This design was run with a modified .lib file in place of the original IHP SG13G2 PDK's. Gate delays, capacitances and power were changed (see the excerpt below), so these are not the results of the original IHP SG13G2. The PDK's .lef, .gds and wire RC files are unchanged.

--- src/rtl/mips_boot_sequencer.sv ---
// Boot/session sequencer for the MIPS core. It resets the core, loads the I/D cache images
// from a 32-bit valid/ready stream, pulses start, then supervises the run until halt or timeout.
module mips_boot_sequencer #(
    parameter int MAX_IWORDS     = 1024,
    parameter int MAX_DWORDS     = 1024,
    parameter int TIMEOUT_CYCLES = 65536,
    parameter int CLR_CYCLES     = 2
) (
    input  logic        clk,
    input  logic        rst,
    input  logic        go,
    input  logic        abort,
    input  logic        s_valid,
    input  logic [31:0] s_data,
    output logic        s_ready,
    input  logic        halt_in,
    output logic        core_rst,
    output logic        icache_we,
    output logic [31:0] iaddr,
    output logic [31:0] idata,
    output logic        dcache_we,
    output logic [31:0] daddr,
    output logic [31:0] ddata,
    output logic        core_start,
    output logic        busy,
    output logic        done,
    output logic        error,
    output logic [1:0]  err_code,
    output logic [31:0] run_cycles
);

    // state  | meaning
    // IDLE   | waiting for go; core held in reset until the first session
    // CLR    | core_rst asserted for CLR_CYCLES cycles
    // IHDR   | expecting the instruction word count
    // ILOAD  | streaming instruction words into the I-cache
    // DHDR   | expecting the data word count
    // DLOAD  | streaming data words into the D-cache
    // LAUNCH | single-cycle core_start pulse
    // RUN    | core executing; counting cycles until halt or timeout
    // DONE   | run ended by halt_in
    // ERR    | session failed; err_code says why
    typedef enum logic [3:0] {
        S_IDLE, S_CLR, S_IHDR, S_ILOAD, S_DHDR, S_DLOAD, S_LAUNCH, S_RUN, S_DONE, S_ERR
    } state_t;

    localparam logic [31:0] MAXI   = MAX_IWORDS;
    localparam logic [31:0] MAXD   = MAX_DWORDS;
    localparam logic [31:0] TO     = TIMEOUT_CYCLES;
    localparam logic [15:0] CLR_M1 = 16'(CLR_CYCLES - 1);

    state_t      state_q, state_d;
    logic        hold_q, hold_d;
    logic [15:0] clr_cnt_q, clr_cnt_d;
    logic [15:0] idx_q, idx_d;
    logic [15:0] cnt_q, cnt_d;
    logic        iwe_q, iwe_d;
    logic [15:0] iaddr_q, iaddr_d;
    logic [31:0] idata_q, idata_d;
    logic        dwe_q, dwe_d;
    logic [15:0] daddr_q, daddr_d;
    logic [31:0] ddata_q, ddata_d;
    logic        done_q, done_d;
    logic        err_q, err_d;
    logic [1:0]  code_q, code_d;
    logic [31:0] run_q, run_d;

    logic        accept;
    logic [15:0] hdr_n;
    logic [31:0] hdr_n32;
    logic [31:0] run_inc;
    logic        last_word;

    assign s_ready    = (state_q == S_IHDR) || (state_q == S_ILOAD) ||
                        (state_q == S_DHDR) || (state_q == S_DLOAD);
    assign busy       = !((state_q == S_IDLE) || (state_q == S_DONE) || (state_q == S_ERR));
    assign core_start = (state_q == S_LAUNCH);
    assign core_rst   = hold_q || (state_q == S_CLR);

    assign accept    = s_valid && s_ready;
    assign hdr_n     = s_data[15:0];
    assign hdr_n32   = {16'd0, hdr_n};
    assign run_inc   = run_q + 32'd1;
    assign last_word = (idx_q == cnt_q - 16'd1);

    always_comb begin
        state_d   = state_q;
        hold_d    = hold_q;
        clr_cnt_d = clr_cnt_q;
        idx_d     = idx_q;
        cnt_d     = cnt_q;
        iwe_d     = 1'b0;
        iaddr_d   = iaddr_q;
        idata_d   = idata_q;
        dwe_d     = 1'b0;
        daddr_d   = daddr_q;
        ddata_d   = ddata_q;
        done_d    = done_q;
        err_d     = err_q;
        code_d    = code_q;
        run_d     = run_q;

        case (state_q)
            S_IDLE, S_DONE, S_ERR: begin
                if (go && !abort) begin
                    state_d   = S_CLR;
                    hold_d    = 1'b0;
                    clr_cnt_d = CLR_M1;
                    done_d    = 1'b0;
                    err_d     = 1'b0;
                    code_d    = 2'd0;
                    run_d     = 32'd0;
                end
            end
            S_CLR: begin
                if (clr_cnt_q == 16'd0) begin
                    state_d = S_IHDR;
                end else begin
                    clr_cnt_d = clr_cnt_q - 16'd1;
                end
            end
            S_IHDR: begin
                if (accept) begin
                    if (hdr_n == 16'd0) begin
                        state_d = S_DHDR;
                    end else if (hdr_n32 > MAXI) begin
                        state_d = S_ERR;
                        err_d   = 1'b1;
                        code_d  = 2'd1;
                    end else begin
                        state_d = S_ILOAD;
                        cnt_d   = hdr_n;
                        idx_d   = 16'd0;
                    end
                end
            end
            S_ILOAD: begin
                if (accept) begin
                    iwe_d   = 1'b1;
                    iaddr_d = idx_q;
                    idata_d = s_data;
                    idx_d   = idx_q + 16'd1;
                    if (last_word) begin
                        state_d = S_DHDR;
                    end
                end
            end
            S_DHDR: begin
                if (accept) begin
                    if (hdr_n == 16'd0) begin
                        state_d = S_LAUNCH;
                    end else if (hdr_n32 > MAXD) begin
                        state_d = S_ERR;
                        err_d   = 1'b1;
                        code_d  = 2'd1;
                    end else begin
                        state_d = S_DLOAD;
                        cnt_d   = hdr_n;
                        idx_d   = 16'd0;
                    end
                end
            end
            S_DLOAD: begin
                if (accept) begin
                    dwe_d   = 1'b1;
                    daddr_d = idx_q;
                    ddata_d = s_data;
                    idx_d   = idx_q + 16'd1;
                    if (last_word) begin
                        state_d = S_LAUNCH;
                    end
                end
            end
            S_LAUNCH: begin
                state_d = S_RUN;
            end
            S_RUN: begin
                run_d = (run_q == 32'hFFFF_FFFF) ? run_q : run_inc;
                // halt has priority over a timeout landing on the same cycle
                if (halt_in) begin
                    state_d = S_DONE;
                    done_d  = 1'b1;
                end else if (run_inc == TO) begin
                    state_d = S_ERR;
                    err_d   = 1'b1;
                    code_d  = 2'd2;
                end
            end
            default: begin
                state_d = S_IDLE;
            end
        endcase

        // Abort overrides any busy-state transition; a write captured this cycle still lands.
        if (busy && abort) begin
            state_d = S_ERR;
            err_d   = 1'b1;
            code_d  = 2'd3;
        end
    end

    always_ff @(posedge clk or posedge rst) begin
        if (rst) begin
            state_q   <= S_IDLE;
            hold_q    <= 1'b1;
            clr_cnt_q <= 16'd0;
            idx_q     <= 16'd0;
            cnt_q     <= 16'd0;
            iwe_q     <= 1'b0;
            iaddr_q   <= 16'd0;
            idata_q   <= 32'd0;
            dwe_q     <= 1'b0;
            daddr_q   <= 16'd0;
            ddata_q   <= 32'd0;
            done_q    <= 1'b0;
            err_q     <= 1'b0;
            code_q    <= 2'd0;
            run_q     <= 32'd0;
        end else begin
            state_q   <= state_d;
            hold_q    <= hold_d;
            clr_cnt_q <= clr_cnt_d;
            idx_q     <= idx_d;
            cnt_q     <= cnt_d;
            iwe_q     <= iwe_d;
            iaddr_q   <= iaddr_d;
            idata_q   <= idata_d;
            dwe_q     <= dwe_d;
            daddr_q   <= daddr_d;
            ddata_q   <= ddata_d;
            done_q    <= done_d;
            err_q     <= err_d;
            code_q    <= code_d;
            run_q     <= run_d;
        end
    end

    assign icache_we  = iwe_q;
    assign iaddr      = {16'd0, iaddr_q};
    assign idata      = idata_q;
    assign dcache_we  = dwe_q;
    assign daddr      = {16'd0, daddr_q};
    assign ddata      = ddata_q;
    assign done       = done_q;
    assign error      = err_q;
    assign err_code   = code_q;
    assign run_cycles = run_q;

endmodule

--- config.mk ---
export PLATFORM = ihp-sg13g2
export DESIGN_NAME = mips_boot_sequencer
export DESIGN_NICKNAME = d
export VERILOG_FILES = /design/src/rtl/mips_boot_sequencer.sv
export SDC_FILE = /design/constraint.sdc
export NUM_CORES = 1
export LEC_CHECK = 0
export BUFFER_PORTS_ARGS = -buffer_cell sg13g2_buf_2
export CORE_MARGIN = 20
export CORE_UTILIZATION = 50
export DETAILED_ROUTE_END_ITERATION = 12
export LIB_FILES = /design/modified/sg13g2_stdcell_typ_1p20V_25C.lib
export PLACE_DENSITY = 0.75
export SLEW_MARGIN = 10
export SYNTH_ARGS = -nofsm -noshare
export SYNTH_HDL_FRONTEND = slang
export SYNTH_SLANG_ARGS = --single-unit
--- constraint.sdc ---
create_clock -name clk -period 4.75 [get_ports clk]
set_input_delay 0.475 -clock clk [delete_from_list [all_inputs] [get_ports clk]]
set_output_delay 0.475 -clock clk [all_outputs]
set_load 0.05 [all_outputs]
--- ihp-sg13g2_excerpts/config.mk ---
# Excerpt of ihp-sg13g2/config.mk
# The design's config.mk overrides what is set with ?=.
export DONT_USE_CELLS += \
sg13g2_lgcp_1 \
sg13g2_sighold \
sg13g2_slgcp_1 \
sg13g2_dfrbp_2
export MIN_ROUTING_LAYER    ?= Metal2
export MAX_ROUTING_LAYER    ?= Metal5
--- ihp-sg13g2_excerpts/tech.lef ---
# Excerpt of ihp-sg13g2/lef/sg13g2_tech.lef
LAYER Metal1
  TYPE ROUTING ;
  DIRECTION HORIZONTAL ;
  PITCH 0.42 ;
  WIDTH 0.16 ;
END Metal1
LAYER Metal2
  TYPE ROUTING ;
  DIRECTION VERTICAL ;
  PITCH 0.48 ;
  WIDTH 0.20 ;
END Metal2
LAYER Metal3
  TYPE ROUTING ;
  DIRECTION HORIZONTAL ;
  PITCH 0.42 ;
  WIDTH 0.20 ;
END Metal3
LAYER Metal4
  TYPE ROUTING ;
  DIRECTION VERTICAL ;
  PITCH 0.48 ;
  WIDTH 0.20 ;
END Metal4
LAYER Metal5
  TYPE ROUTING ;
  DIRECTION HORIZONTAL ;
  PITCH 0.42 ;
  WIDTH 0.20 ;
END Metal5
# Excerpt of ihp-sg13g2/lef/sg13g2_stdcell.lef
SITE CoreSite
  CLASS CORE ;
  SIZE 0.48 BY 3.78 ;
END CoreSite
--- ihp-sg13g2_excerpts/setRC.tcl ---
# Excerpt of ihp-sg13g2/setRC.tcl
# Resistance in kohm and capacitance in pF, per um of wire. Final timing uses extracted values instead.
set_layer_rc -layer Metal2 -resistance 2.53519E-03 -capacitance 1.69121E-04
set_layer_rc -layer Metal3 -resistance 1.54329E-03 -capacitance 1.82832E-04
set_layer_rc -layer Metal4 -resistance 6.31424E-04 -capacitance 1.66454E-04
set_layer_rc -layer Metal5 -resistance 6.84051E-04 -capacitance 8.57431E-05
set_wire_rc -signal -resistance 2.07259E-03 -capacitance 1.73072E-04
set_wire_rc -clock -resistance 2.48603E-03 -capacitance 1.44812E-04
--- ihp-sg13g2_excerpts/modified/cells.lib ---
/* modified .lib: these are not the original PDK's values */
/* Excerpt of the modified library that the flow read. It holds, for a selection of cell families,
   the type with the most total area after synthesis of run 1. It also covers part of the worst
   setup path after synthesis of run 1. Some of that path's arcs have their delay table, with only
   the index points near the path's slews and loads. Where several tables fit an arc's edges, the
   slowest sets its delay; tables that set no delay on this path are left out. Further tables are
   examples, with their first few index points only. Other cells, attributes and tables are omitted.
   */
/* /design/modified/sg13g2_stdcell_typ_1p20V_25C.lib (modified) */
library (sg13g2_stdcell_typ_1p20V_25C) {
  delay_model : table_lookup;
  capacitive_load_unit (1,pf);
  leakage_power_unit : "1pW";
  time_unit : "1ns";
  voltage_unit : "1V";
  nom_voltage : 1.2;
  power_lut_template (POWER_7x7ds1) {
    variable_1 : input_transition_time;
    variable_2 : total_output_net_capacitance;
  }
  lu_table_template (TIMING_DELAY_7x7ds1) {
    variable_1 : input_net_transition;
    variable_2 : total_output_net_capacitance;
  }
  power_lut_template (passive_POWER_7x1ds1) {
    variable_1 : input_transition_time;
  }
  cell (sg13g2_a21oi_1) {
    area : 9.072;
    cell_leakage_power : 131.649;
    pin (Y) {
      direction : "output";
      function : "!((A1*A2)+B1)";
    }
    pin (A1) {
      direction : "input";
      capacitance : 0.00226044;
    }
    pin (A2) {
      direction : "input";
      capacitance : 0.00228712;
    }
    pin (B1) {
      direction : "input";
      capacitance : 0.00215872;
    }
  }
  cell (sg13g2_a221oi_1) {
    area : 14.5152;
    pin (Y) {
      direction : "output";
      function : "!((A1*A2)+(B1*B2)+C1)";
      timing () {
        related_pin : "A2";
        timing_sense : negative_unate;
        timing_type : combinational;
        when : "(A1 * B1 * !B2 * !C1)";
        cell_rise (TIMING_DELAY_7x7ds1) {
          index_1 ("0.0186, 0.0966");
          index_2 ("0.001, 0.0234");
          values ( \
            "0.145904, 0.391483", \
            "0.183132, 0.430258" \
          );
        }
      }
    }
    pin (A1) {
      direction : "input";
      capacitance : 0.00222491;
    }
    pin (A2) {
      direction : "input";
      capacitance : 0.00225185;
    }
    pin (B1) {
      direction : "input";
      capacitance : 0.0021934;
    }
    pin (B2) {
      direction : "input";
      capacitance : 0.00226544;
    }
    pin (C1) {
      direction : "input";
      capacitance : 0.00214193;
    }
  }
  cell (sg13g2_and2_1) {
    area : 9.072;
    cell_leakage_power : 195.406;
    pin (X) {
      direction : "output";
      function : "(A*B)";
      timing () {
        related_pin : "A";
        timing_sense : positive_unate;
        timing_type : combinational;
        cell_rise (TIMING_DELAY_7x7ds1) {
          index_1 ("0.0186, 0.0966, 0.174");
          index_2 ("0.001, 0.0234");
          values ( \
            "0.0583418, 0.118872", \
            "0.0866687, 0.148056", \
            "0.105258, 0.167372" \
          );
        }
      }
    }
    pin (A) {
      direction : "input";
      capacitance : 0.00195777;
    }
    pin (B) {
      direction : "input";
      capacitance : 0.00195281;
    }
  }
  cell (sg13g2_buf_1) {
    area : 7.2576;
    cell_leakage_power : 167.682;
    pin (X) {
      direction : "output";
      function : "A";
    }
    pin (A) {
      direction : "input";
      capacitance : 0.00215022;
    }
  }
  cell (sg13g2_buf_2) {
    area : 9.072;
    pin (X) {
      direction : "output";
      function : "A";
      timing () {
        related_pin : "A";
        timing_sense : positive_unate;
        timing_type : combinational;
        cell_rise (TIMING_DELAY_7x7ds1) {
          index_1 ("0.0186, 0.0966, 0.174, 0.3294");
          index_2 ("0.001, 0.0468, 0.078");
          values ( \
            "0.081299, 0.182993, 0.246452", \
            "0.135587, 0.238848, 0.302238", \
            "0.170713, 0.276122, 0.339609", \
            "0.221548, 0.33309, 0.395543" \
          );
        }
      }
    }
    pin (A) {
      direction : "input";
      capacitance : 0.0024883;
    }
  }
  cell (sg13g2_dfrbpq_1) {
    area : 48.9888;
    cell_leakage_power : 479.885;
    pin (Q) {
      direction : "output";
      function : "IQ";
      timing () {
        related_pin : "CLK";
        timing_sense : non_unate;
        timing_type : rising_edge;
        cell_rise (TIMING_DELAY_7x7ds1) {
          index_1 ("0.0186, 0.0966, 0.174");
          index_2 ("0.039, 0.0648, 0.108");
          values ( \
            "0.294008, 0.373784, 0.506475", \
            "0.336479, 0.415857, 0.548636", \
            "0.364825, 0.444191, 0.576929" \
          );
        }
      }
    }
    pin (CLK) {
      direction : "input";
      capacitance : 0.00193878;
      internal_power () {
        rise_power (passive_POWER_7x1ds1) {
          index_1 ("0.0186, 0.0966, 0.174");
          values ( \
            "0.0143608, 0.0138587, 0.013893" \
          );
        }
      }
    }
    pin (D) {
      direction : "input";
      capacitance : 0.000993734;
    }
    pin (RESET_B) {
      direction : "input";
      capacitance : 0.00356066;
    }
    ff (IQ,IQN) {
      clear : "RESET_B'";
      clocked_on : "CLK";
      next_state : "D";
    }
  }
  cell (sg13g2_inv_1) {
    area : 5.4432;
    cell_leakage_power : 105.215;
    pin (Y) {
      direction : "output";
      function : "!(A)";
      timing () {
        related_pin : "A";
        timing_sense : negative_unate;
        timing_type : combinational;
        cell_rise (TIMING_DELAY_7x7ds1) {
          index_1 ("0.0186, 0.0966");
          index_2 ("0.001, 0.0234, 0.039");
          values ( \
            "0.0322866, 0.133288, 0.201175", \
            "0.0625384, 0.199985, 0.270577" \
          );
        }
      }
    }
    pin (A) {
      direction : "input";
      capacitance : 0.00235131;
    }
  }
  cell (sg13g2_mux2_1) {
    area : 18.144;
    cell_leakage_power : 285.753;
    pin (X) {
      direction : "output";
      function : "(!S*A0)+(S*A1)";
      timing () {
        related_pin : "S";
        timing_sense : negative_unate;
        timing_type : combinational;
        when : "(A0 * !A1)";
        cell_fall (TIMING_DELAY_7x7ds1) {
          index_1 ("0.0186, 0.0966");
          index_2 ("0.001, 0.0234");
          values ( \
            "0.221771, 0.327494", \
            "0.275187, 0.380795" \
          );
        }
      }
      internal_power () {
        related_pin : "S";
        rise_power (POWER_7x7ds1) {
          index_1 ("0.0186, 0.0966");
          index_2 ("0.001, 0.0234, 0.039");
          values ( \
            "0.00825986, 0.00860621, 0.00863123", \
            "0.00817674, 0.00850552, 0.00855867" \
          );
        }
      }
    }
    pin (A0) {
      direction : "input";
      capacitance : 0.00272494;
    }
    pin (A1) {
      direction : "input";
      capacitance : 0.00282692;
    }
    pin (S) {
      direction : "input";
      capacitance : 0.0049493;
    }
  }
  cell (sg13g2_nand2_1) {
    area : 7.2576;
    cell_leakage_power : 99.1196;
    pin (Y) {
      direction : "output";
      function : "!(A*B)";
    }
    pin (A) {
      direction : "input";
      capacitance : 0.0024819;
    }
    pin (B) {
      direction : "input";
      capacitance : 0.00256118;
    }
  }
  cell (sg13g2_nand4_1) {
    area : 10.8864;
    pin (Y) {
      direction : "output";
      function : "!(A*B*C*D)";
      timing () {
        related_pin : "D";
        timing_sense : negative_unate;
        timing_type : combinational;
        cell_fall (TIMING_DELAY_7x7ds1) {
          index_1 ("0.0186, 0.0966");
          index_2 ("0.001, 0.0234");
          values ( \
            "0.0887632, 0.279152", \
            "0.11641, 0.310284" \
          );
        }
      }
    }
    pin (A) {
      direction : "input";
      capacitance : 0.00246909;
    }
    pin (B) {
      direction : "input";
      capacitance : 0.00258889;
    }
    pin (C) {
      direction : "input";
      capacitance : 0.002605;
    }
    pin (D) {
      direction : "input";
      capacitance : 0.00257943;
    }
  }
  cell (sg13g2_nor2_1) {
    area : 7.2576;
    cell_leakage_power : 118.581;
    pin (Y) {
      direction : "output";
      function : "!(A+B)";
    }
    pin (A) {
      direction : "input";
      capacitance : 0.00291905;
    }
    pin (B) {
      direction : "input";
      capacitance : 0.0028023;
    }
  }
  cell (sg13g2_nor4_2) {
    area : 21.7728;
    pin (Y) {
      direction : "output";
      function : "!(A+B+C+D)";
      timing () {
        related_pin : "A";
        timing_sense : negative_unate;
        timing_type : combinational;
        cell_rise (TIMING_DELAY_7x7ds1) {
          index_1 ("0.0186, 0.0966, 0.174");
          index_2 ("0.001, 0.0468");
          values ( \
            "0.16347, 0.567588", \
            "0.20089, 0.605816", \
            "0.225372, 0.634531" \
          );
        }
      }
    }
    pin (A) {
      direction : "input";
      capacitance : 0.00552852;
    }
    pin (B) {
      direction : "input";
      capacitance : 0.00548847;
    }
    pin (C) {
      direction : "input";
      capacitance : 0.00544518;
    }
    pin (D) {
      direction : "input";
      capacitance : 0.00531261;
    }
  }
  cell (sg13g2_o21ai_1) {
    area : 9.072;
    cell_leakage_power : 159.566;
    pin (Y) {
      direction : "output";
      function : "!((A1+A2)*B1)";
      timing () {
        related_pin : "A1";
        timing_sense : negative_unate;
        timing_type : combinational;
        cell_rise (TIMING_DELAY_7x7ds1) {
          index_1 ("0.0186, 0.0966, 0.174");
          index_2 ("0.001, 0.0234, 0.039");
          values ( \
            "0.0621626, 0.207973, 0.307815", \
            "0.0886739, 0.23811, 0.338215", \
            "0.105912, 0.263901, 0.364373" \
          );
        }
      }
      internal_power () {
        related_pin : "B1";
        rise_power (POWER_7x7ds1) {
          index_1 ("0.0186, 0.0966");
          index_2 ("0.001, 0.0234, 0.039");
          values ( \
            "0.00245112, 0.00319442, 0.00318338", \
            "0.00222914, 0.00285281, 0.00290921" \
          );
        }
      }
    }
    pin (A1) {
      direction : "input";
      capacitance : 0.00262981;
    }
    pin (A2) {
      direction : "input";
      capacitance : 0.00260567;
    }
    pin (B1) {
      direction : "input";
      capacitance : 0.00250351;
    }
  }
  cell (sg13g2_or2_1) {
    area : 9.072;
    cell_leakage_power : 166.598;
    pin (X) {
      direction : "output";
      function : "(A+B)";
    }
    pin (A) {
      direction : "input";
      capacitance : 0.00227125;
    }
    pin (B) {
      direction : "input";
      capacitance : 0.00211335;
    }
  }
  cell (sg13g2_or4_1) {
    area : 14.5152;
    pin (X) {
      direction : "output";
      function : "(A+B+C+D)";
      timing () {
        related_pin : "C";
        timing_sense : positive_unate;
        timing_type : combinational;
        cell_fall (TIMING_DELAY_7x7ds1) {
          index_1 ("0.0186, 0.0966");
          index_2 ("0.001, 0.0234, 0.039");
          values ( \
            "0.194498, 0.295866, 0.344766", \
            "0.224482, 0.326597, 0.375299" \
          );
        }
      }
    }
    pin (A) {
      direction : "input";
      capacitance : 0.00238082;
    }
    pin (B) {
      direction : "input";
      capacitance : 0.00229738;
    }
    pin (C) {
      direction : "input";
      capacitance : 0.00226724;
    }
    pin (D) {
      direction : "input";
      capacitance : 0.00219171;
    }
  }
  cell (sg13g2_tielo) {
    area : 7.2576;
    cell_leakage_power : 76.9378;
    pin (L_LO) {
      direction : "output";
      function : "0";
    }
  }
  cell (sg13g2_xor2_1) {
    area : 14.5152;
    cell_leakage_power : 158.943;
    pin (X) {
      direction : "output";
      function : "(A^B)";
      timing () {
        related_pin : "A";
        timing_sense : non_unate;
        timing_type : combinational;
        cell_rise (TIMING_DELAY_7x7ds1) {
          index_1 ("0.0186, 0.0966, 0.174");
          index_2 ("0.001, 0.0234, 0.039");
          values ( \
            "0.0839785, 0.272654, 0.401877", \
            "0.124896, 0.319987, 0.449631", \
            "0.149935, 0.359831, 0.49056" \
          );
        }
      }
    }
    pin (A) {
      direction : "input";
      capacitance : 0.00379188;
    }
    pin (B) {
      direction : "input";
      capacitance : 0.0033895;
    }
  }
}
(results with the modified .lib)
## After elaboration in Yosys (flattened, before gate mapping)

Cells that the tools add are included.

| storage, ports and cells | value |
|---|---|
| output and inout port bits | 170 |
| logic and storage cells | 135 |
| register bits | 187 |
| input port bits | 38 |

| operators by class | value |
|---|---|
| mux-type cells | 48 |
| add/sub/neg operators | 4 |
| magnitude comparators | 1 |
| bitwise gates (word level) | 2 |
| reductions and logical operators | 31 |
| equal/unequal tests | 34 |

Operators with widths:

| kind | number |
|---|---|
| $mux 16 | 6 |
| $mux 32 | 2 |
| $pmux 16 s2 | 2 |
| $pmux 32 s2 | 1 |
| $mux 4 | 15 |
| $add 32x1->32 const B | 1 |
| $eq 32x17->1 const B | 1 |
| $eq 32x32->1 const B | 1 |
| $logic_not 16->1 | 2 |
| $pmux 4 s8 | 1 |
| $sub 16x1->16 const B | 2 |
| $ne 3x2->1 const B | 7 |
| $add 16x1->16 const B | 1 |
| $eq 16x16->1 | 1 |
| $eq 4x3->1 const B | 4 |
| $gt 16x11->1 const B | 1 |
| $mux 2 | 7 |
| $ne 2x2->1 const B | 6 |
| $mux 1 | 11 |
| $ne 3x1->1 const B | 3 |
| $ne 3x3->1 const B | 3 |
| $reduce_and 3->1 | 3 |
| $reduce_and 9->1 | 1 |
| $eq 4x2->1 const B | 2 |
| other kinds (20) | 36 |

## Longest topological paths before layout

Gate-level depths: netlist of run 1.

| logic depth | value |
|---|---|
| word-level depth | 8 |
| depth in mapped cells | 11 |
| mapped depth without buffers | 8 |

## Worst setup path before layout of run 1

No wires, ideal clock.

| path | value |
|---|---|
| path kind | reg2reg |
| from | register run_q[5] (netlist: run_cycles[5]) |
| to | register code_q[0] (netlist: err_code[0]) |
| setup time | 0.134 ns |
| path buffers | 3 |
| period minus slack after synthesis | 2.417 ns |
| cell stages (with the launch flop) | 12 |
| path slack | 2.333 ns |
| data required time | 4.616 ns |
| arrival time | 2.283 ns |
| cells stage by stage | dfrbpq_1 buf_2 and2_1 nand4_1 nor4_2 buf_8 a21oi_2 or4_1 a221oi_1 buf_2 mux2_1 or2_1 |

| between the ends | value |
|---|---|
| cells in the longest elaborated chain, start to end | 4 |

RTL lines:

| item | line | text |
|---|---|---|
| start: declaration | 66 | `logic [31:0] run_q, run_d;` |
| start signal: assignment | 234 | `run_q <= run_d;` |
| $add 32x1->32 | 83 | `assign run_inc = run_q + 32'd1;` |
| $eq 32x17->1 | 183 | `end else if (run_inc == TO) begin` |
| $ne 3x3->1 (no source line) | n/a |  |
| $reduce_and 7->1 (no source line) | n/a |  |
| end signal: assignment | 233 | `code_q <= code_d;` |
| end: declaration | 65 | `logic [1:0] code_q, code_d;` |

No other way between the ends.
A chain may end at the register's enable or synchronous reset.

## Worst setup path after layout of run 1

| path | value |
|---|---|
| from | register state_q[3] |
| to | output busy |

| between the ends | value |
|---|---|
| cells in the longest elaborated chain, start to end | 4 |
| elaborated cells between the ends (all ways) | 6 |
| those cells by class | eq/ne (2); reduce/logical (4) |

RTL lines:

| item | line | text |
|---|---|---|
| start: declaration | 52 | `state_t state_q, state_d;` |
| start signal: assignment | 220 | `state_q <= state_d;` |
| $eq 4x4->1 or $logic_not 4->1 (tied branches) | 76 | `assign busy = !((state_q == S_IDLE) \|\| (state_q == S_DONE) \|\| (state_q == S_ERR));` |
| $logic_or 1x1->1 | 76 |  |
| $logic_or 1x1->1 * | 76 |  |
| $logic_not 1->1 * | 76 |  |
| end: declaration | 25 | `output logic busy,` |

Mark *: on every way between the ends. The rest lies on a longest branch, timed or not.

## The excerpt's cells in the synthesized netlist of run 1

Instances and area:

| library cell | number | area (um2) |
|---|---|---|
| dfrbpq_1 | 187 | 9160.9 |
| mux2_1 | 112 | 2032.1 |
| o21ai_1 | 95 | 861.8 |
| buf_1 | 91 | 660.4 |
| nand2_1 | 64 | 464.5 |
| a21oi_1 | 33 | 299.4 |
| nor2_1 | 39 | 283.0 |
| and2_1 | 30 | 272.2 |
| nand4_1 | 21 | 228.6 |
| xor2_1 | 14 | 203.2 |
| inv_1 | 28 | 152.4 |
| nor4_2 | 6 | 130.6 |
| or2_1 | 11 | 99.8 |
| or4_1 | 6 | 87.1 |
| buf_2 | 7 | 63.5 |
| a221oi_1 | 4 | 58.1 |
| tielo | 1 | 7.3 |
| types not in the excerpt (17) | 152 | 1716.2 |
| all cells | 901 | 16781.2 |

## Cell delays on the worst setup path before layout of run 1

No wires, ideal clock.

| start of the path | value |
|---|---|
| path kind | reg2reg |
| clock arrival at the launching flip-flop | 0.0000 ns |

Arc by arc:

| library cell | timing arc | transitions | input transition (ns) | fanout | output load (pF) | cell delay (ns) | output arrival (ns) |
|---|---|---|---|---|---|---|---|
| dfrbpq_1 | CLK -> Q | rise -> rise | 0.0000 | 2 | 0.0525 | 0.3258 | 0.3258 |
| buf_2 | A -> X | rise -> rise | 0.2440 | 7 | 0.0146 | 0.2257 | 0.5515 |
| and2_1 | A -> X | rise -> rise | 0.0723 | 2 | 0.0046 | 0.0878 | 0.6392 |
| nand4_1 | D -> Y | rise -> fall | 0.0349 | 2 | 0.0085 | 0.1587 | 0.7980 |
| nor4_2 | A -> Y | fall -> rise | 0.1424 | 1 | 0.0083 | 0.2801 | 1.0780 |
| buf_8 | A -> X | rise -> rise | 0.2224 | 10 | 0.0272 | 0.2034 | 1.2814 |
| a21oi_2 | A1 -> Y | rise -> fall | 0.0527 | 1 | 0.0022 | 0.0627 | 1.3440 |
| or4_1 | C -> X | fall -> fall | 0.0440 | 1 | 0.0022 | 0.2098 | 1.5538 |
| a221oi_1 | A2 -> Y | fall -> rise | 0.0464 | 1 | 0.0025 | 0.1760 | 1.7298 |
| buf_2 | A -> X | rise -> rise | 0.1296 | 4 | 0.0126 | 0.1769 | 1.9067 |
| mux2_1 | S -> X | rise -> fall | 0.0606 | 1 | 0.0021 | 0.2555 | 2.1622 |
| or2_1 | B -> X | fall -> fall | 0.0611 | 1 | 0.0010 | 0.1210 | 2.2832 |

| at the end point | value |
|---|---|
| arrival time | 2.2832 ns |
| data required time | 4.6165 ns |
| path slack | 2.3332 ns |

(results with the modified .lib)
==> results by group, run 1 <==
Floorplan
  • Core region area: ~32000 sq um
  • Tapcells: 0
  • DIE AREA: 49800 sq um
  • Die Y: about 220 um
  • Starting Density: roughly half
  • I/O pins: roughly 210
  • Rows: 47
  • Die width: 223 um

Power and ir drop
  • Int Pwr: about 4.8 mW
  • Sw frac: a little under a quarter
  • Comb pwr share: between 20% and 30%
  • Peak VDD IR: between 5000 and 6000 uV
  • Seq pwr share: a little under three fifths
  • Psw: about 1.4 mW
  • Lkg Pwr: 1220 nW
  • Clock power frac: a little under a quarter
  • Power per standard cell area: roughly 320 nW/um^2

STA
  • F_max: ~380 MHz
  • Setup TNS: 0 ns
  • Max-fanout violation count: 1
  • Final Cycle Share: 55.1%
  • Setup Skew: between 0.007 and 0.008 ns
  • Final setup vio count: 0
  • Actual slew at the worst max-slew pin: about 0.59 ns
  • Fin crit period: roughly 2.6 ns
  • Max-Slew Margin vs Limit: between 70% and 80%
  • PnR worst setup slack: 2.13 ns
  • RSZ-0062 raised after global routing: no
  • Hold Fails Final Rpt: 0
  • Slew Viols, Final: 0

Worst setup path
  • CP Capture Type: primary output
  • Worst flop-to-flop path startpoint: state_q[1]
  • Crit path launch type: flip-flop
  • Source of the critical timing path: state_q[3]
  • Worst Path Max Fanout: 8
  • CP max-delay cell: nor3_1
  • Required @ worst endpoint: 4.28 ns
  • Crit Path Category: flip-flop to primary output
  • Capturing point of the worst reg2reg path: daddr_q[4]
  • Max incr delay on CP: 0.48 ns
  • Crit path DAT: approximately 2.1 ns
  • R2R Setup Slk: 2.29 ns
  • Path depth of the worst reg2reg path: 7
  • CP cell instances: buf_1 -> nor2b_1 -> nor3_1 -> inv_1 -> buf_2

Final layout
  • Share of post-route cells with drive strength above 1: about a fifth
  • Non-Filler Instances: between 1000 and 1500
  • Antenna diodes: 0
  • Synth-to-Final Area Change: 17.8%
  • # fillers: about 1600
  • Fin nets: 1161

Logic synthesis
  • Main flop type after synthesis: dfrbpq_1
  • Post-synth cell types: 34
  • Syn. warnings: 1
  • Post-synthesis sequential area ratio: 54.6%
  • Flops & latches, synth: around 190
  • Synth top area share: a little over half
  • Ranking of synthesized cells by area: dfrbpq_1, mux2_1, o21ai_1
  • Cell area after synthesis: around 17000 sq um
  • Synth area leader: dfrbpq_1
  • Most frequent cell after synthesis: dfrbpq_1
  • Synthesized area per cell: 18.6 sq um
  • Syn Inst Count: roughly 900
  • Top post-synthesis cells by count: dfrbpq_1, mux2_1, o21ai_1

Global routing
  • Number of global-route vias before repair: 7233
  • First-pass GRT wire length: about 52 mm
  • Metal3 usage in global routing: around 15%
  • Congestion Overflow GR: 0
  • Largest net degree at the start of global routing: 17
  • Global route hottest layer: Metal2
  • Metal4 usage: 0.113%
  • GRT Overall Usage: 8.88%
  • Initial antenna violation count: 0
  • Metal2 Resource Use GR: 21.3%

Detailed routing
  • DR WL/cell: between 30 and 40 um
  • Detail Route Antenna Nets: 0
  • Initial DRC count: roughly 370
  • Via density: 6.30
  • Drt first pass iters: 4
  • WL final: approximately 34 mm
  • Drc violations: 0
  • Vias: ~7100

Place
  • Place WS: between 2 and 2.5 ns
  • Routability cong.: between 0.5 and 0.6
  • Placed insts: between 1000 and 1500
  • Hpwl dp: ~26 mm
  • Port Buffer Count: between 150 and 200

Min path
  • Hold Path End: cnt_q[7]
  • Hold path depth: 3
  • Worst Hold Launch: s_data[7]
  • Worst hold-check path type: input port to flip-flop

Clocking
  • Hold_buf cts: 0
  • CTS H-tree lvls: 5
  • Worst-Skew Late Latency: between 0.5 and 0.6 ns
  • Num CTS Buffers: between 40 and 50
  • Clk pin slew, worst setup/hold paths: 0.04 ns
  • Post_cts resized: 0
  • CTS tree: built
  • Bufs on Longest Clock Path: 3
  • Total clock sinks: roughly 190
  • Post-CTS Setup Inserts: 0
  • Root buffer cell: buf_8

Outcome
  • Violated checks: fanout limit
  • Status: complete, but fails checks

Run
  • Max-cap viol count: 0
==> registers in the layout (all words and copies together), names as in the netlist <==
name	count
clr_cnt_q	16
cnt_q	16
daddr_q	16
dcache_we	1
ddata	32
done	1
err_code	2
error	1
hold_q	1
iaddr_q	16
icache_we	1
idata	32
idx_q	16
run_cycles	32
state_q	4
==> cells in the final DEF (no fill, tap or decap), types with 9 or more instances in the layout <==
master / instances
and3_1: 9
or2_1: 11
a21oi_1: 33
buf_16: 16
xnor2_1: 10
nand2b_1: 18
nand3_1: 23
nor4_1: 21
buf_1: 77
mux2_1: 112
nor2_1: 39
nor3_1: 19
nand2_1: 64
xor2_1: 14
inv_1: 28
buf_8: 33
tielo: 32
nor2b_1: 11
buf_2: 175
and4_1: 9
and2_1: 30
dfrbpq_1: 187
nand4_1: 21
o21ai_1: 95
==> per-layer routing <==
| layer | part of all wire [%] | wire, um |
|---|---|---|
| Metal5 | 0 | 0 |
| Metal4 | 2.1 | 694 |
| Metal3 | 47 | 15900 |
| Metal2 | 51 | 17200 |
==> layout make-up <==
cell class / instances / area (sq um) / area share, %
clock buffer: 54 / 1540 / 7.79
tie: 32 / 232 / 1.17
sequential: 187 / 9160 / 46.3
multi-input combinational: 578 / 6580 / 33.3
timing repair buffer: 247 / 2110 / 10.7
inverter: 28 / 152 / 0.771
==> worst max path at each step <==
stage / to / slack, ns / cells after the start
final: busy / 2.13 / 5
after detailed placement: idx_q[12] / 2.05 / 9
after global placement: idx_q[12] / 2.06 / 9
after global routing: busy / 1.84 / 5
after floorplan: clr_cnt_q[0] / 0.49 / 1
after CTS: busy / 2.11 / 5
==> worst max-delay path: cells and delay by family (launching register included) <==
family        cells  cell delay (ns)
simple gates      2             0.69
flops             1             0.20
buf+inv           3             0.71
==> metrics by stage <==
step / hold WS, ns / cell area (sq um) / power (mW) / utilization, %
floorplan: 0.267 / 17000 / 4.48 / -
global placement: 0.277 / 18200 / 4.83 / 56.1
detailed placement: 0.281 / 18200 / 4.85 / 56.1
CTS: 0.143 / 19800 / 6.31 / 60.9
global route: 0.151 / 19800 / 6.49 / 60.9
finish: 0.167 / 19800 / 6.29 / 60.9
==> power groups by stage <==
stage / combinational (mW) / clock [mW] / sequential, mW
floorplan: 0.540 / 0 / 3.94
global placement: 1.32 / 0 / 3.51
detailed placement: 1.33 / 0 / 3.52
CTS: 1.34 / 1.48 / 3.49
global route: 1.43 / 1.55 / 3.51
finish: 1.34 / 1.47 / 3.48
==> logic make-up after synthesis <==
group	Yosys count	share of synthesized area, %
mux	112	12.1
buf+inv	135	6.16
xor+xnor	24	2.08
flops	187	54.6
simple gates	295	16.6
compound gates	147	8.38
other cells	1	0.0432
Note: power is estimated with default switching activity, not from simulation.
==> run 2, diff against run 1 <==
--- a/config.mk
+++ b/config.mk
@@ -10,7 +10,7 @@
 export CORE_UTILIZATION = 50
 export DETAILED_ROUTE_END_ITERATION = 12
 export LIB_FILES = /design/modified/sg13g2_stdcell_typ_1p20V_25C.lib
-export PLACE_DENSITY = 0.75
+export PLACE_DENSITY = 0.78
 export SLEW_MARGIN = 10
 export SYNTH_ARGS = -nofsm -noshare
 export SYNTH_HDL_FRONTEND = slang
==> constraint.sdc (replaced) <==
create_clock -name clk -period 2.23 [get_ports clk]
set_input_delay 0.223 -clock clk [delete_from_list [all_inputs] [get_ports clk]]
set_output_delay 0.223 -clock clk [all_outputs]
set_load 0.05 [all_outputs]
(results with the modified .lib)
==> run 2 against run 1 <==
Compared with the run above:
- largest power group unchanged
- combinational power is 120% higher
- die area stayed put
- the run still ends with fanout limit unresolved
- via count is 6.7% higher
- critical endpoint is now state_q[3]
- flip-flop and latch count stayed put
- final cell count is 6.7% higher
- sequential power is 110% higher
- worst setup slack worse by 2.1 ns
- register-to-register slack worse by 2.2 ns
- total power is 120% higher
- core utilization is 3.0 points higher
==> results by group, run 2 (synthesized netlist as in run 1, its figures left out) <==
Worst setup path
  • Worst flop-to-flop path startpoint: cnt_q[4]
  • Worst Path Max Fanout: 4
  • CP cell instances: or4_1 -> nor3_2 -> mux2_1 -> nor4_2 -> nor4_2 -> a21oi_2 -> nor2_2 -> mux2_1
  • Crit Path Category: flip-flop to flip-flop
  • Path depth of the worst reg2reg path: 8
  • Max incr delay on CP: approximately 0.3 ns
  • CP Buf/Inv Count: 0
  • CP top delay family: simple AND/OR/NAND/NOR gates
  • Capturing point of the worst reg2reg path: state_q[3]
  • R2R Setup Slk: about 0.073 ns
  • Crit path DAT: 2.58 ns
  • CP max-delay cell: mux2_1
  • Crit path launch type: flip-flop
  • CP Capture Type: flip-flop
  • Required @ worst endpoint: around 2.7 ns

Final layout
  • Non-Filler Instances: between 1000 and 1500
  • Highest-count cells in the layout ignoring fill and taps: buf_2, dfrbpq_1, mux2_1
  • Design Area, Final: roughly 21000 sq um
  • FF+latch area: about 9200 sq um
  • # fillers: about 1500
  • Synth-to-Final Area Change: 23.7%
  • Fin nets: ~1200
  • Antenna diodes: 0
  • Area of the multi-input gates: 6620 sq um
  • Leading cell type in the layout, fill and taps excluded: buf_2
  • Share of post-route cells with drive strength above 1: 22.2%

Clocking
  • Bufs on Longest Clock Path: 3
  • Worst-Skew Late Latency: around 0.57 ns
  • Total clock sinks: 187
  • Clk pin slew, worst setup/hold paths: 0.04 ns
  • CTS H-tree lvls: 5
  • CTS tree: built
  • Root buffer cell: buf_8
  • Num CTS Buffers: ~50

Place
  • Port Buffer Count: approximately 180
  • Placed cell area: 18600 sq um
  • Hpwl dp: between 20 and 30 mm
  • Routability cong.: approximately 0.61
  • Placed insts: roughly 1100

Power and ir drop
  • Peak VDD IR: roughly 8600 uV
  • Power per standard cell area: 655 nW/um^2
  • Lkg Pwr: approximately 1200 nW
  • Overall power: between 10 and 15 mW

Detailed routing
  • Via density: approximately 6.3
  • Metal3 wire length: 16.7 mm
  • Uppermost routed layer: Metal5
  • Drt first pass iters: 4
  • Detail Route Antenna Nets: 0
  • Metal4 Wirelength: 924 um
  • Drc violations: 0
  • Vias: 7565
  • DR WL/cell: just over 30 um
  • WL final: 36.9 mm
  • Metal2 WL: 19.3 mm
  • Initial DRC count: 406

Floorplan
  • Core region area: 32500 sq um
  • Tapcells: 0
  • Starting Density: between 50% and 60%
  • I/O pins: 208
  • DIE AREA: approximately 50000 sq um
  • Rows: 47
  • Die width: 223 um
  • Die Y: ~220 um

Min path
  • Hold path depth: 2
  • Worst Hold Launch: s_data[10]
  • Worst hold-check path type: input port to flip-flop
  • Hold Path End: cnt_q[10]

Global routing
  • Congestion Overflow GR: 0
  • Initial antenna violation count: 0
  • Largest net degree at the start of global routing: 17
  • GRT Overall Usage: 9.64%
  • Number of global-route vias before repair: approximately 7600
  • First-pass GRT wire length: around 56 mm

Outcome
  • Status: complete, but fails checks
  • Violated checks: fanout limit

STA
  • Setup TNS: 0 ns
  • Actual slew at the worst max-slew pin: between 0.4 and 0.5 ns
  • Setup Skew: between 0.01 and 0.015 ns
  • Hold_ws: 0.0708 ns
  • Fin crit period: about 2.2 ns
  • Hold Fails Final Rpt: 0
  • Slew Viols, Final: 0
  • Max-fanout violation count: 1
  • Final setup vio count: 0
  • Max-Slew Margin vs Limit: between 80% and 90%
  • F_max: 464 MHz
  • Final Cycle Share: approximately 97%

Run
  • Max-cap viol count: 0
run 2: changes by cell type in the layout (fill, tap and decap cells not counted), moves of 6 or more:
cell	change
dlygate4sd3_1	+30
buf_1	+30
buf_2	+9
dfrbpq_2	+7
dfrbpq_1	-7
buf_8	+6
run 2: worst max-delay path by stage:
stage | start | to | slack, ns | depth (start not counted)
after floorplan | run_cycles[0] | err_code[0] | -0.06 | 11
after global placement | s_data[4] | idx_q[7] | 0.03 | 10
after detailed placement | s_data[6] | idx_q[7] | -0.05 | 10
after CTS | s_data[0] | idx_q[7] | 0.06 | 11
after global routing | idx_q[10] | state_q[1] | -0.08 | 8
final | cnt_q[4] | state_q[3] | 0.07 | 8
run 2: worst register-to-register path, stage delays in order (launching register included):
cell      delay, ns
dfrbpq_1       0.20
or4_1          0.29
nor3_2         0.29
mux2_1         0.30
nor4_2         0.10
nor4_2         0.26
a21oi_2        0.16
nor2_2         0.13
mux2_1         0.28
run 2: power breakdown:
part           internal (mW)  switching [mW]
clock                   2.24           0.932
sequential              7.15           0.305
combinational           1.00            1.96
total                   10.4            3.20
run 2: metal layers:
metal | global-route usage (%) | up-vias
Metal1 | - | 3821
Metal2 | 23.8 | 3568
Metal5 | 0 | -
Metal4 | 0.0349 | 2
Metal3 | 15.6 | 174
run 2: cell type report:
cell class              instances  share of cell area [%]
repair buffers                320                    14.6
flip-flops and latches        187                    44.2
clock buffers                  56                    7.49
inverters                      28                   0.760
tie cells                      32                    1.12
multi-input cells             578                    31.9
run 2: what timing repair did:
item	in CTS	in global routing
resized for setup	0	7
hold buffers	29	1
setup buffers	0	4
setup endpoints to repair	0	15
hold endpoints to repair	51	1
run 2: per-stage QoR:
step	setup slack, ns	util (%)
after floorplan	-0.0629	-
after global placement	0.0275	57.4
after detailed placement	-0.0533	57.4
after CTS	0.0587	63.6
after global routing	-0.0765	63.9
final	0.0732	63.9
